[config.mk]
export PLATFORM = asap7
export DESIGN_NAME = ws2812_serializer
export DESIGN_NICKNAME = d
export VERILOG_FILES = /design/src/rtl/ws2812_pkg.sv /design/src/rtl/ws2812_serializer.sv
export SDC_FILE = /design/constraint.sdc
export NUM_CORES = 1
export LEC_CHECK = 0
export BUFFER_PORTS_ARGS = -buffer_cell BUFx4_ASAP7_75t_R
export CAP_MARGIN = 5
export CORE_UTILIZATION = 59
export CORNER = TC
export CTS_BUF_LIST = BUFx8_ASAP7_75t_R
export CTS_CLUSTER_SIZE = 12
export DETAILED_ROUTE_END_ITERATION = 7
export GPL_ROUTABILITY_DRIVEN = 0
export PLACE_DENSITY = 0.78
export SKIP_LAST_GASP = 1
export SYNTH_ARGS = -nofsm -noshare
export SYNTH_HDL_FRONTEND = slang
export SYNTH_SLANG_ARGS = --single-unit
[constraint.sdc]
# times in ps, capacitances in fF
create_clock -name clk_sb -period 470 [get_ports clk_sb]
set_input_delay 70.5 -clock clk_sb [delete_from_list [all_inputs] [get_ports clk_sb]]
set_output_delay 70.5 -clock clk_sb [all_outputs]
set_load 2 [all_outputs]
[src/rtl/ws2812_pkg.sv]
// Shared types and default 12 MHz timing for the WS2812 line driver.
package ws2812_pkg;

  typedef enum logic [2:0] {
    ST_IDLE  = 3'd0,
    ST_REQ   = 3'd1,
    ST_FETCH = 3'd2,
    ST_SHIFT = 3'd3,
    ST_RESET = 3'd4
  } state_e;

  localparam int unsigned WS_TBIT = 15;
  localparam int unsigned WS_T0H  = 5;
  localparam int unsigned WS_T1H  = 9;
  localparam int unsigned WS_TRES = 720;

endpackage

[src/rtl/ws2812_serializer.sv]
// WS2812 bit serializer: requests 24-bit pixels, shifts them out MSB first as
// high/low pulse pairs, prefetches the next pixel, then holds the latch period.
module ws2812_serializer
  import ws2812_pkg::*;
#(
  parameter int unsigned TBIT = WS_TBIT,
  parameter int unsigned T0H  = WS_T0H,
  parameter int unsigned T1H  = WS_T1H,
  parameter int unsigned TRES = WS_TRES
) (
  input  logic        clk_sb,
  input  logic        reset_n,
  input  logic        send_leds_n,
  input  logic [23:0] rgb_data_in,
  output logic        ws2812_next_led,
  output logic        dout,
  output logic        busy,
  output logic        frame_done
);

  localparam int unsigned PW = $clog2(TBIT);
  localparam int unsigned RW = (TRES > 1) ? $clog2(TRES) : 1;

  localparam logic [PW-1:0] PH_LAST = PW'(TBIT - 1);
  localparam logic [PW-1:0] T0H_C   = PW'(T0H);
  localparam logic [PW-1:0] T1H_C   = PW'(T1H);
  localparam logic [RW-1:0] RC_LAST = RW'(TRES - 1);

  if (!(T0H >= 1 && T0H < T1H && T1H < TBIT && TBIT >= 4 && TRES >= 1)) begin : g_bad_params
    $error("ws2812_serializer: illegal timing parameter set");
  end

  state_e        state_q;
  logic [PW-1:0] phase_q;
  logic [4:0]    bidx_q;
  logic [RW-1:0] rcnt_q;
  logic [23:0]   shreg_q;
  logic          pend_q, req_q, dout_q, busy_q, done_q;
  logic [PW-1:0] phase_inc;

  assign phase_inc = phase_q + 1'b1;

  always_ff @(posedge clk_sb or negedge reset_n) begin
    if (!reset_n) begin
      state_q <= ST_IDLE;
      phase_q <= '0;
      bidx_q  <= '0;
      rcnt_q  <= '0;
      shreg_q <= '0;
      pend_q  <= 1'b0;
      req_q   <= 1'b0;
      dout_q  <= 1'b0;
      busy_q  <= 1'b0;
      done_q  <= 1'b0;
    end else begin
      req_q  <= 1'b0;
      done_q <= 1'b0;
      case (state_q)
        ST_IDLE: begin
          dout_q <= 1'b0;
          if (!send_leds_n) begin
            state_q <= ST_REQ;
            req_q   <= 1'b1;
            busy_q  <= 1'b1;
          end
        end
        ST_REQ: state_q <= ST_FETCH;
        ST_FETCH: begin
          shreg_q <= rgb_data_in;
          bidx_q  <= 5'd23;
          phase_q <= '0;
          dout_q  <= 1'b1;
          state_q <= ST_SHIFT;
        end
        ST_SHIFT: begin
          if (phase_q != PH_LAST) begin
            phase_q <= phase_inc;
            dout_q  <= (phase_inc < (shreg_q[23] ? T1H_C : T0H_C));
          end else begin
            phase_q <= '0;
            if (bidx_q != 5'd0) begin
              shreg_q <= {shreg_q[22:0], 1'b0};
              bidx_q  <= bidx_q - 1'b1;
              dout_q  <= 1'b1;
              // Request lands in phase 0 of the last bit, leaving a full bit time for the data.
              if (bidx_q == 5'd1 && !send_leds_n) begin
                req_q  <= 1'b1;
                pend_q <= 1'b1;
              end
            end else if (pend_q) begin
              shreg_q <= rgb_data_in;
              pend_q  <= 1'b0;
              bidx_q  <= 5'd23;
              dout_q  <= 1'b1;
            end else begin
              state_q <= ST_RESET;
              rcnt_q  <= '0;
              dout_q  <= 1'b0;
            end
          end
        end
        ST_RESET: begin
          dout_q <= 1'b0;
          if (rcnt_q == RC_LAST) begin
            state_q <= ST_IDLE;
            done_q  <= 1'b1;
            busy_q  <= 1'b0;
          end else begin
            rcnt_q <= rcnt_q + 1'b1;
          end
        end
        default: state_q <= ST_IDLE;
      endcase
    end
  end

  assign ws2812_next_led = req_q;
  assign dout            = dout_q;
  assign busy            = busy_q;
  assign frame_done      = done_q;

endmodule

==> flow_metrics.tcl, run 1 <==
set metrics [dict create \
    h-tree-depth 2 \
    synth_ff_type "DFFASRHQNx1" \
    cts_resized 0 \
    hpwl_um 459 \
    worstPathArrival_ps 375 \
    grt-ovfl-total 0 \
    synth_most_common_cell "DFFASRHQNx1" \
    setup_viol 0 \
    fin_crit_ps 348 \
    totalPowerFinal_mw 0.188 \
    drc 0 \
    setup_ws_ps 122 \
    clk_pin_slew_ps 18 \
    core_sq_um 66.9 \
    globalRouteTotalUtil_pct 7.44 \
    clk_latency_ps 49 \
    synthCells 276 \
    syn_area_sq_um 41.1 \
    portBuffers 30 \
    critPathMaxFanout 37 \
    seq_area_frac_synth_pct 47.1 \
    synth.avg_cell_area_sq_um 0.149 \
    nFillCells 367 \
    routed_wl_um 636 \
    synth_top_area_share_pct 47.1 \
    postCtsHoldBufs 0 \
    synth_top_area_cell "DFFASRHQNx1" \
    grt_pass1_wl_um 1080 \
    drive_gt1_share_pct 25.4 \
    root_buffer "BUFx8" \
    status "completed" \
    start_util_pct 61.4 \
    numCtsBuffers 5 \
    first_iter_violations 74 \
    drtPass1Iterations 4 \
    vias 2742 \
    fin_crit_sh_pct 74.0 \
    rsz0062_at_grt "no" \
    totalNegativeSetupSlack_ps 0 \
    postCtsSetupBuffers 0 \
    hold_slack_ps 39.4 \
    clock-sinks 51 \
    avgViaCountPerCell 6.74 \
    yosys.area_share.simple_pct 18.4 \
    pre_cts_slack_ps 126 \
    hold_path.class "input port to flop" \
    grt_pass1_vias 2551 \
    cp.required_ps 498 \
    avgRoutedWirePerCell_um 1.56 \
    synth_xor_area_share_pct 1.17 \
    antenna_cells 0 \
    worst_pin_slew_ps 166 \
    cap_violations 0 \
    synthAdderAreaFrac_pct 0 \
    num_rows 30 \
    ys_top_cells_by_count "51 x DFFASRHQNx1, 33 x NAND2x1, 26 x AOI21x1" \
    drv_slew 0 \
    synth_comb_area_leader "compound AO/OA/AOI/OAI gates" \
    critPathCaptureType "flop" \
    synth-compound-area-share_pct 25.6 \
    power_density_mw_per_mm2 3970 \
    yosys_warnings 1 \
    startpoint_type "flop" \
    synth.area.top_cells "DFFASRHQNx1 47%, AOI21x1 7.4%, NAND2x1 7.0%" \
    final_hold_viol_count 0 \
    fin_skew_ps 3.03 \
    io_pins 31 \
    postRouteAntennaNets 0 \
    area_growth_pct 15.5 \
    grt_max_degree 52 \
    ir_worst_vdd_mv 1.50 \
    die-area_sq_um 107 \
    ys_ff_latch 51 \
    power_leakage_nw 37.7 \
    cts_tree "built" \
    ys_types 32 \
    die_h_um 10.3 \
    nNetsFinal 373 \
    critPathKind "flop to flop" \
    clock_path_buffers 2 \
    max_freq_ghz 2.88 \
    async_reset_ff_share_pct 100 \
    die_w_um 10.3 \
    relSlewSlack_pct 48.1 \
]
[where the power goes]
group,total [mW],switching (mW),internal (mW)
Clock,0.0787,0.0406,0.0380
Sequential,0.0957,0.00212,0.0936
Combinational,0.0140,0.00773,0.00620
Total,0.188,0.0505,0.138
[routing by layer]
layer / global-route usage, % / share of wire (%) / routed length, um / vias up
M1: - / - / - / 1053
M2: 17.4 / 38 / 244 / 1522
M3: 14.9 / 50 / 320 / 138
M4: 1.91 / 7.4 / 47 / 27
M5: 2.22 / 3.5 / 22 / 2
M6: 0 / 0 / 0 / 0
M7: 0 / 0 / 0 / -
[per-stage QoR]
| step | instances | area (sq um) | utilization [%] |
|---|---|---|---|
| 2_1_floorplan | 326 | 43.2 | - |
| 3_3_place_gp | 399 | 46.4 | 69.3 |
| 3_5_place_dp | 399 | 46.4 | 69.3 |
| 4_1_cts | 407 | 47.4 | 70.8 |
| 5_1_grt | 407 | 47.4 | 70.8 |
| 6_report | 407 | 47.4 | 70.8 |
[worst paths after layout]
path / from / end / slack (ps) / cells past startpoint
worst max-delay path: bidx_q[0] / shreg_q[7] / 122 / 6
worst min-delay path: send_leds_n / ws2812_next_led / 39 / 2
worst max register to register: bidx_q[0] / shreg_q[7] / 122 / 6
worst min register to register: shreg_q[1] / shreg_q[1] / 56 / 1
max in group asynchronous: reset_n / frame_done / 397 / 1
min in group asynchronous: reset_n / shreg_q[11] / 40 / 1
[layout by cell type, fill, tap and decap left out, types with 4 or more instances in the layout]
cell         instances
DFFASRHQNx1         51
TIEHIx1             51
NAND2x1             33
BUFx4               30
AOI21x1             26
INVx1               25
OA211x2             24
AO21x1              17
AND3x1              12
OR3x1                8
OAI21x1              8
NOR2x1               6
INVx2                5
AND2x2               5
OA21x2               5
AO32x1               5
OR2x2                5
BUFx8                5
OR4x1                4
[area by class of cell]
type                       instances  area [sq um]  area share (%)
clock inverter                     3         0.175           0.369
tie                               51          2.23            4.70
multi-input combinational        178          18.5            39.1
timing repair buffer              32          3.30            6.95
tap                               60          1.75            3.69
clock buffer                       5         0.875            1.85
sequential                        51          19.3            40.8
inverter                          27          1.21            2.55
[sequential cells by signal (all words and copies together), names as in the netlist, 3 cells and up]
signal,cells
rcnt_q,10
state_q,3
bidx_q,5
phase_q,4
shreg_q,24
[kinds of logic (layout without fill, tap and decap cells)]
kind of cell,after synthesis,count (layout)
DFF,51,51
AOI/OAI and AO/OA,93,93
xor gates and xnor gates,3,3
other,1,51
buffers and inverters,46,67
and+or+nand+nor,82,82
[critical path: stages, from the launching register on]
cell	delay, ps
DFFASRHQNx1	86
AND5x1	50
OR4x1	62
BUFx6f	52
NAND2x1	13
OA211x2	38
AOI21x1	14
(Power assumes the default switching activity.)
==> run 2: changes to the inputs <==
--- a/config.mk
+++ b/config.mk
@@ -7,13 +7,13 @@
 export LEC_CHECK = 0
 export BUFFER_PORTS_ARGS = -buffer_cell BUFx4_ASAP7_75t_R
 export CAP_MARGIN = 5
-export CORE_UTILIZATION = 59
+export CORE_UTILIZATION = 55
 export CORNER = TC
 export CTS_BUF_LIST = BUFx8_ASAP7_75t_R
 export CTS_CLUSTER_SIZE = 12
 export DETAILED_ROUTE_END_ITERATION = 7
 export GPL_ROUTABILITY_DRIVEN = 0
-export PLACE_DENSITY = 0.78
+export PLACE_DENSITY = 0.77
 export SKIP_LAST_GASP = 1
 export SYNTH_ARGS = -nofsm -noshare
 export SYNTH_HDL_FRONTEND = slang
==> constraint.sdc (replaced) <==
# times in ps, capacitances in fF
create_clock -name clk_sb -period 310 [get_ports clk_sb]
set_input_delay 46.5 -clock clk_sb [delete_from_list [all_inputs] [get_ports clk_sb]]
set_output_delay 46.5 -clock clk_sb [all_outputs]
set_load 2 [all_outputs]
==> run 2 against run 1 <==
Against the previous run:
- die area grew 5.9%
- non-clock buffer count increased by 14
- worst setup slack worse by 110 ps
- clock skew up 0.78 ps
- global-route usage rose by 0.36 points
- critical path type unchanged
- largest cell class unchanged
- largest power group unchanged
==> flow_metrics.tcl, run 2 (synthesis gave the netlist of run 1 again) <==
set metrics [dict create \
    status "completed" \
    critPathKind "flop to flop" \
    max_freq_ghz 3.38 \
    worstPathArrival_ps 329 \
    clk_latency_ps 50 \
    avgViaCountPerCell 6.76 \
    reg.largest.list "shreg_q (24), rcnt_q (10), bidx_q (5)" \
    regMostFlops "shreg_q" \
    drtPass1Iterations 4 \
    postCtsHoldBufs 0 \
    fin_cells 423 \
    critPathMaxStageDelay_ps 64 \
    die_h_um 10.6 \
    crit_chain "BUFx3 > AND5x1 > OR4x1 > BUFx6f > OA211x2 > AOI21x1" \
    globalRouteTotalUtil_pct 7.80 \
    postCtsSetupBuffers 0 \
    antenna_cells 0 \
    setup_ws_ps 14.0 \
    clk_pin_slew_ps 20 \
    setup_viol 0 \
    postRouteAntennaNets 0 \
    nNetsFinal 387 \
    h-tree-depth 2 \
    slowest_stage "DFFASRHQNx1" \
    num_rows 31 \
    fin_crit_sh_pct 95.5 \
    relSlewSlack_pct 58.1 \
    drive_gt1_share_pct 28.3 \
    crit_buf_inv 2 \
    cap_violations 0 \
    totalNegativeSetupSlack_ps 0 \
    drv_slew 0 \
    ir_worst_vdd_mv 2.40 \
    rsz0062_at_grt "no" \
    clock_path_buffers 2 \
    root_buffer "BUFx8" \
    vias 2859 \
    die_w_um 10.6 \
    die-area_sq_um 113 \
    wl_m4_um 56 \
    cp.required_ps 343 \
    grt-ovfl-total 0 \
    power_leakage_nw 40.8 \
    dp.cells 415 \
    largest_reg_flops 24 \
    area_growth_pct 18.9 \
    final_cell_mix "51 x DFFASRHQNx1, 51 x TIEHIx1, 33 x NAND2x1" \
    cts_tree "built" \
    routed_wl_um 671 \
    m2_length_um 236 \
    start_util_pct 57.1 \
    power_density_mw_per_mm2 6080 \
    final_hold_viol_count 0 \
    utilization_pct 67.9 \
    first_iter_violations 83 \
    crit_family "buffers and inverters" \
    grt_max_degree 52 \
    hold_path.class "input port to asynchronous set/reset pin" \
    cts_resized 0 \
    fin_crit_ps 296 \
    critPathMaxFanout 49 \
    startpoint_type "flop" \
    drc 0 \
    worst_pin_slew_ps 134 \
    core_sq_um 71.9 \
    numCtsBuffers 5 \
    hpwl_um 488 \
    clock-sinks 51 \
    avgRoutedWirePerCell_um 1.59 \
    pre_cts_slack_ps 11.0 \
    critPathCaptureType "flop" \
    portBuffers 30 \
    grt_pass1_wl_um 1150 \
    io_pins 31 \
    fin_skew_ps 3.81 \
    wl_m3_um 343 \
    grt_pass1_vias 2724 \
]
==> run 2: cell types whose count changed in the layout (fill, tap and decap cells not counted), sizes merged <==
cell  change
BUF      +15
INV       -1
==> run 2: where the power goes <==
part	total, mW	internal, mW	switching [mW]
clock network	0.130	0.0680	0.0623
logic	0.0211	0.00939	0.0117
registers	0.145	0.142	0.00331
total	0.297	0.219	0.0774
==> run 2: area by class of cell <==
cell class,count,area [sq um]
Timing Repair Buffer,46,4.52
Tie cell,51,2.23
Sequential cell,51,19.3
Clock buffer,6,1.05
Tap cell,62,1.81
Fill cell,390,23.0
Inverter,27,1.21
Clock inverter,2,0.131
Multi-Input combinational cell,178,18.5
==> run 2: path summary, 6_finish.rpt <==
check / from / end / slack, ps / cells after the start
setup / recovery: bidx_q[0] / shreg_q[12] / 14 / 6
max in group asynchronous: reset_n / busy / 257 / 1
min in group clk_sb: send_leds_n / ws2812_next_led / 15 / 2
setup reg to reg: bidx_q[0] / shreg_q[12] / 14 / 6
hold / removal: reset_n / shreg_q[11] / 11 / 1
hold reg to reg: shreg_q[18] / shreg_q[18] / 56 / 1
==> run 2: layer usage <==
layer / track usage, % / vias up / share of wire, %
M1: - / 1081 / -
M2: 16.9 / 1587 / 35
M3: 16.0 / 157 / 51
M4: 1.66 / 34 / 8.3
M5: 3.60 / 0 / 5.4
M6: 0 / 0 / 0
M7: 0 / - / 0
==> run 2: through the flow <==
step	instance area (sq um)	hold WS, ps	power, mW
final	48.8	11.4	0.297
after detailed placement	47.6	57.2	0.170
after global routing	48.8	13.8	0.305
after CTS	48.8	14.0	0.299
after global placement	47.6	56.3	0.169
after floorplan	43.2	25.3	0.155
==> run 2: worst register-to-register path: stages (launching register included) <==
cell and delay (ps):
DFFASRHQNx1 64, BUFx3 31, AND5x1 26, OR4x1 41, BUFx6f 35, OA211x2 68, AOI21x1 14
==> run 3: changes to the inputs <==
--- a/config.mk
+++ b/config.mk
@@ -7,13 +7,14 @@
 export LEC_CHECK = 0
 export BUFFER_PORTS_ARGS = -buffer_cell BUFx4_ASAP7_75t_R
 export CAP_MARGIN = 5
-export CORE_UTILIZATION = 55
+export CORE_UTILIZATION = 30
 export CORNER = TC
 export CTS_BUF_LIST = BUFx8_ASAP7_75t_R
 export CTS_CLUSTER_SIZE = 12
 export DETAILED_ROUTE_END_ITERATION = 7
 export GPL_ROUTABILITY_DRIVEN = 0
-export PLACE_DENSITY = 0.77
+export PLACE_DENSITY_LB_ADDON = 0.3
+export SETUP_SLACK_MARGIN = 30.0
 export SKIP_LAST_GASP = 1
 export SYNTH_ARGS = -nofsm -noshare
 export SYNTH_HDL_FRONTEND = slang
==> run 3 against run 2 <==
Against the previous run:
- hold slack improved by 2.8 ps
- maximum frequency increased by 6.5%
- via count rose by 4.7%
- utilization shrank 29 points
- highest routed layer unchanged
- largest power group unchanged
- sequential power hardly changed
- combinational power is essentially flat
- count of clock-buffer cells in the layout decreased by 1
==> flow_metrics.tcl, run 3 (synthesis gave the netlist of run 1 again) <==
set metrics [dict create \
    power_leakage_nw 48.1 \
    portBuffers 30 \
    max_freq_ghz 3.60 \
    antenna_cells 0 \
    multi_input_area_sq_um 18.9 \
    power_density_mw_per_mm2 5570 \
    largest_reg_flops 24 \
    design_area_sq_um 52.3 \
    cts_tree "built" \
    hold_path.class "input port to flop" \
    ir_worst_vdd_mv 2.06 \
    routed_wl_um 852 \
    io_pins 31 \
    postRouteAntennaNets 0 \
    fin_crit_ps 278 \
    maxUsedRoutingLayer "M5" \
    grt_max_degree 52 \
    drv_slew 0 \
    totalNegativeSetupSlack_ps 0 \
    fin_crit_sh_pct 89.6 \
    startpoint_type "flop" \
    hpwl_um 523 \
    cp.required_ps 342 \
    m2_length_um 337 \
    worst_pin_slew_ps 135 \
    grt-ovfl-total 0 \
    die_h_um 13.7 \
    grt_pass1_vias 2855 \
    place_area_sq_um 48.5 \
    root_buffer "BUFx8" \
    clock-sinks 51 \
    num_rows 43 \
    wl_m4_um 50 \
    cap_violations 0 \
    globalRouteTotalUtil_pct 5.50 \
    regMostFlops "shreg_q" \
    slowest_stage "DFFASRHQNx1" \
    first_iter_violations 75 \
    crit_family "compound AO/OA/AOI/OAI gates" \
    clock_path_buffers 2 \
    reg.largest.list "shreg_q (24), rcnt_q (10), bidx_q (5)" \
    nFillCells 687 \
    clk_latency_ps 50 \
    setup_ws_ps 32.1 \
    clk_pin_slew_ps 19 \
    final_cell_mix "51 x DFFASRHQNx1, 51 x TIEHIx1, 32 x NAND2x1" \
    grt_pass1_wl_um 1350 \
    drive_gt1_share_pct 32.9 \
    final_hold_viol_count 0 \
    critPathKind "flop to flop" \
    numCtsBuffers 5 \
    regToRegSetupSlack_ps 32 \
    critPathMaxStageDelay_ps 68 \
    die_w_um 13.7 \
    drtPass1Iterations 3 \
    fin_skew_ps 3.08 \
    rsz0062_at_grt "yes" \
    area_growth_pct 27.4 \
    fin_cells 469 \
    relSlewSlack_pct 57.9 \
    core_sq_um 135 \
    h-tree-depth 2 \
    crit_chain "AND4x2 > AOI211x1 > OA21x2 > OA211x2 > AOI21x1" \
    critPathMaxFanout 8 \
    avgViaCountPerCell 6.38 \
    critPathCaptureType "flop" \
    crit_buf_inv 0 \
    wl_m3_um 430 \
    setup_viol 0 \
    seq_area_sq_um 19.3 \
    totalPowerFinal_mw 0.292 \
    start_util_pct 30.3 \
    nNetsFinal 409 \
    vias 2994 \
    drc 0 \
    pre_cts_slack_ps 10.5 \
    status "completed" \
    die-area_sq_um 188 \
    worstPathArrival_ps 309 \
    avgRoutedWirePerCell_um 1.82 \
    dp.cells 439 \
]
-- run 3: cell count changes in the layout (fill, tap and decap cells not counted), sizes merged --
cell,before,now
BUF,52,70
INV,29,30
OA21,5,8
-- run 3: through the flow --
step | utilization, % | hold slack (ps)
finish | 38.6 | 14.2
global route | 38.6 | 12.4
CTS | 37.7 | 13.7
detailed placement | 35.8 | 57.4
global placement | 35.8 | 56.7
floorplan | - | 25.3
-- run 3: worst paths after layout --
path | start | cells after the start | to
setup / recovery | bidx_q[3] | 5 | shreg_q[17]
hold / removal | send_leds_n | 2 | ws2812_next_led
setup reg to reg | bidx_q[3] | 5 | shreg_q[17]
hold reg to reg | shreg_q[18] | 1 | shreg_q[18]
max in group asynchronous | reset_n | 1 | pend_q
min in group asynchronous | reset_n | 1 | busy
-- run 3: worst reg2reg max path, stage by stage (launching register included) --
cell	delay [ps]
DFFASRHQNx1	68
AND4x2	46
AOI211x1	41
OA21x2	46
OA211x2	46
AOI21x1	14
-- run 3: layout make-up --
type	instances	area share, %
multi-input cells	181	36.2
flip-flops and latches	51	37.0
clock inverters	3	0.362
repair buffers	65	13.4
well taps	86	4.79
inverters	27	2.34
clock buffers	5	1.67
tie cells	51	4.26
-- run 3: routing by layer --
| layer | global-route usage, % | vias to the layer above |
|---|---|---|
| M6 | 0 | 0 |
| M5 | 2.17 | 0 |
| M2 | 11.9 | 1685 |
| M7 | 0 | - |
| M3 | 11.6 | 149 |
| M4 | 1.06 | 29 |
| M1 | - | 1131 |
-- run 3: power by group --
group	total, mW	internal (mW)	switching (mW)
combinational	0.0213	0.00940	0.0119
clock	0.125	0.0585	0.0666
sequential	0.145	0.142	0.00333
-- run 3: what timing repair did --
item                                    4_1_cts  5_1_grt
setup buffers                                 7        6
gates cloned                                  5        4
hold buffers                                  0        0
endpoints found under the setup margin       23       25
hold endpoints to repair                      0        0
pin swaps                                     1        4
resized for setup                             9       10
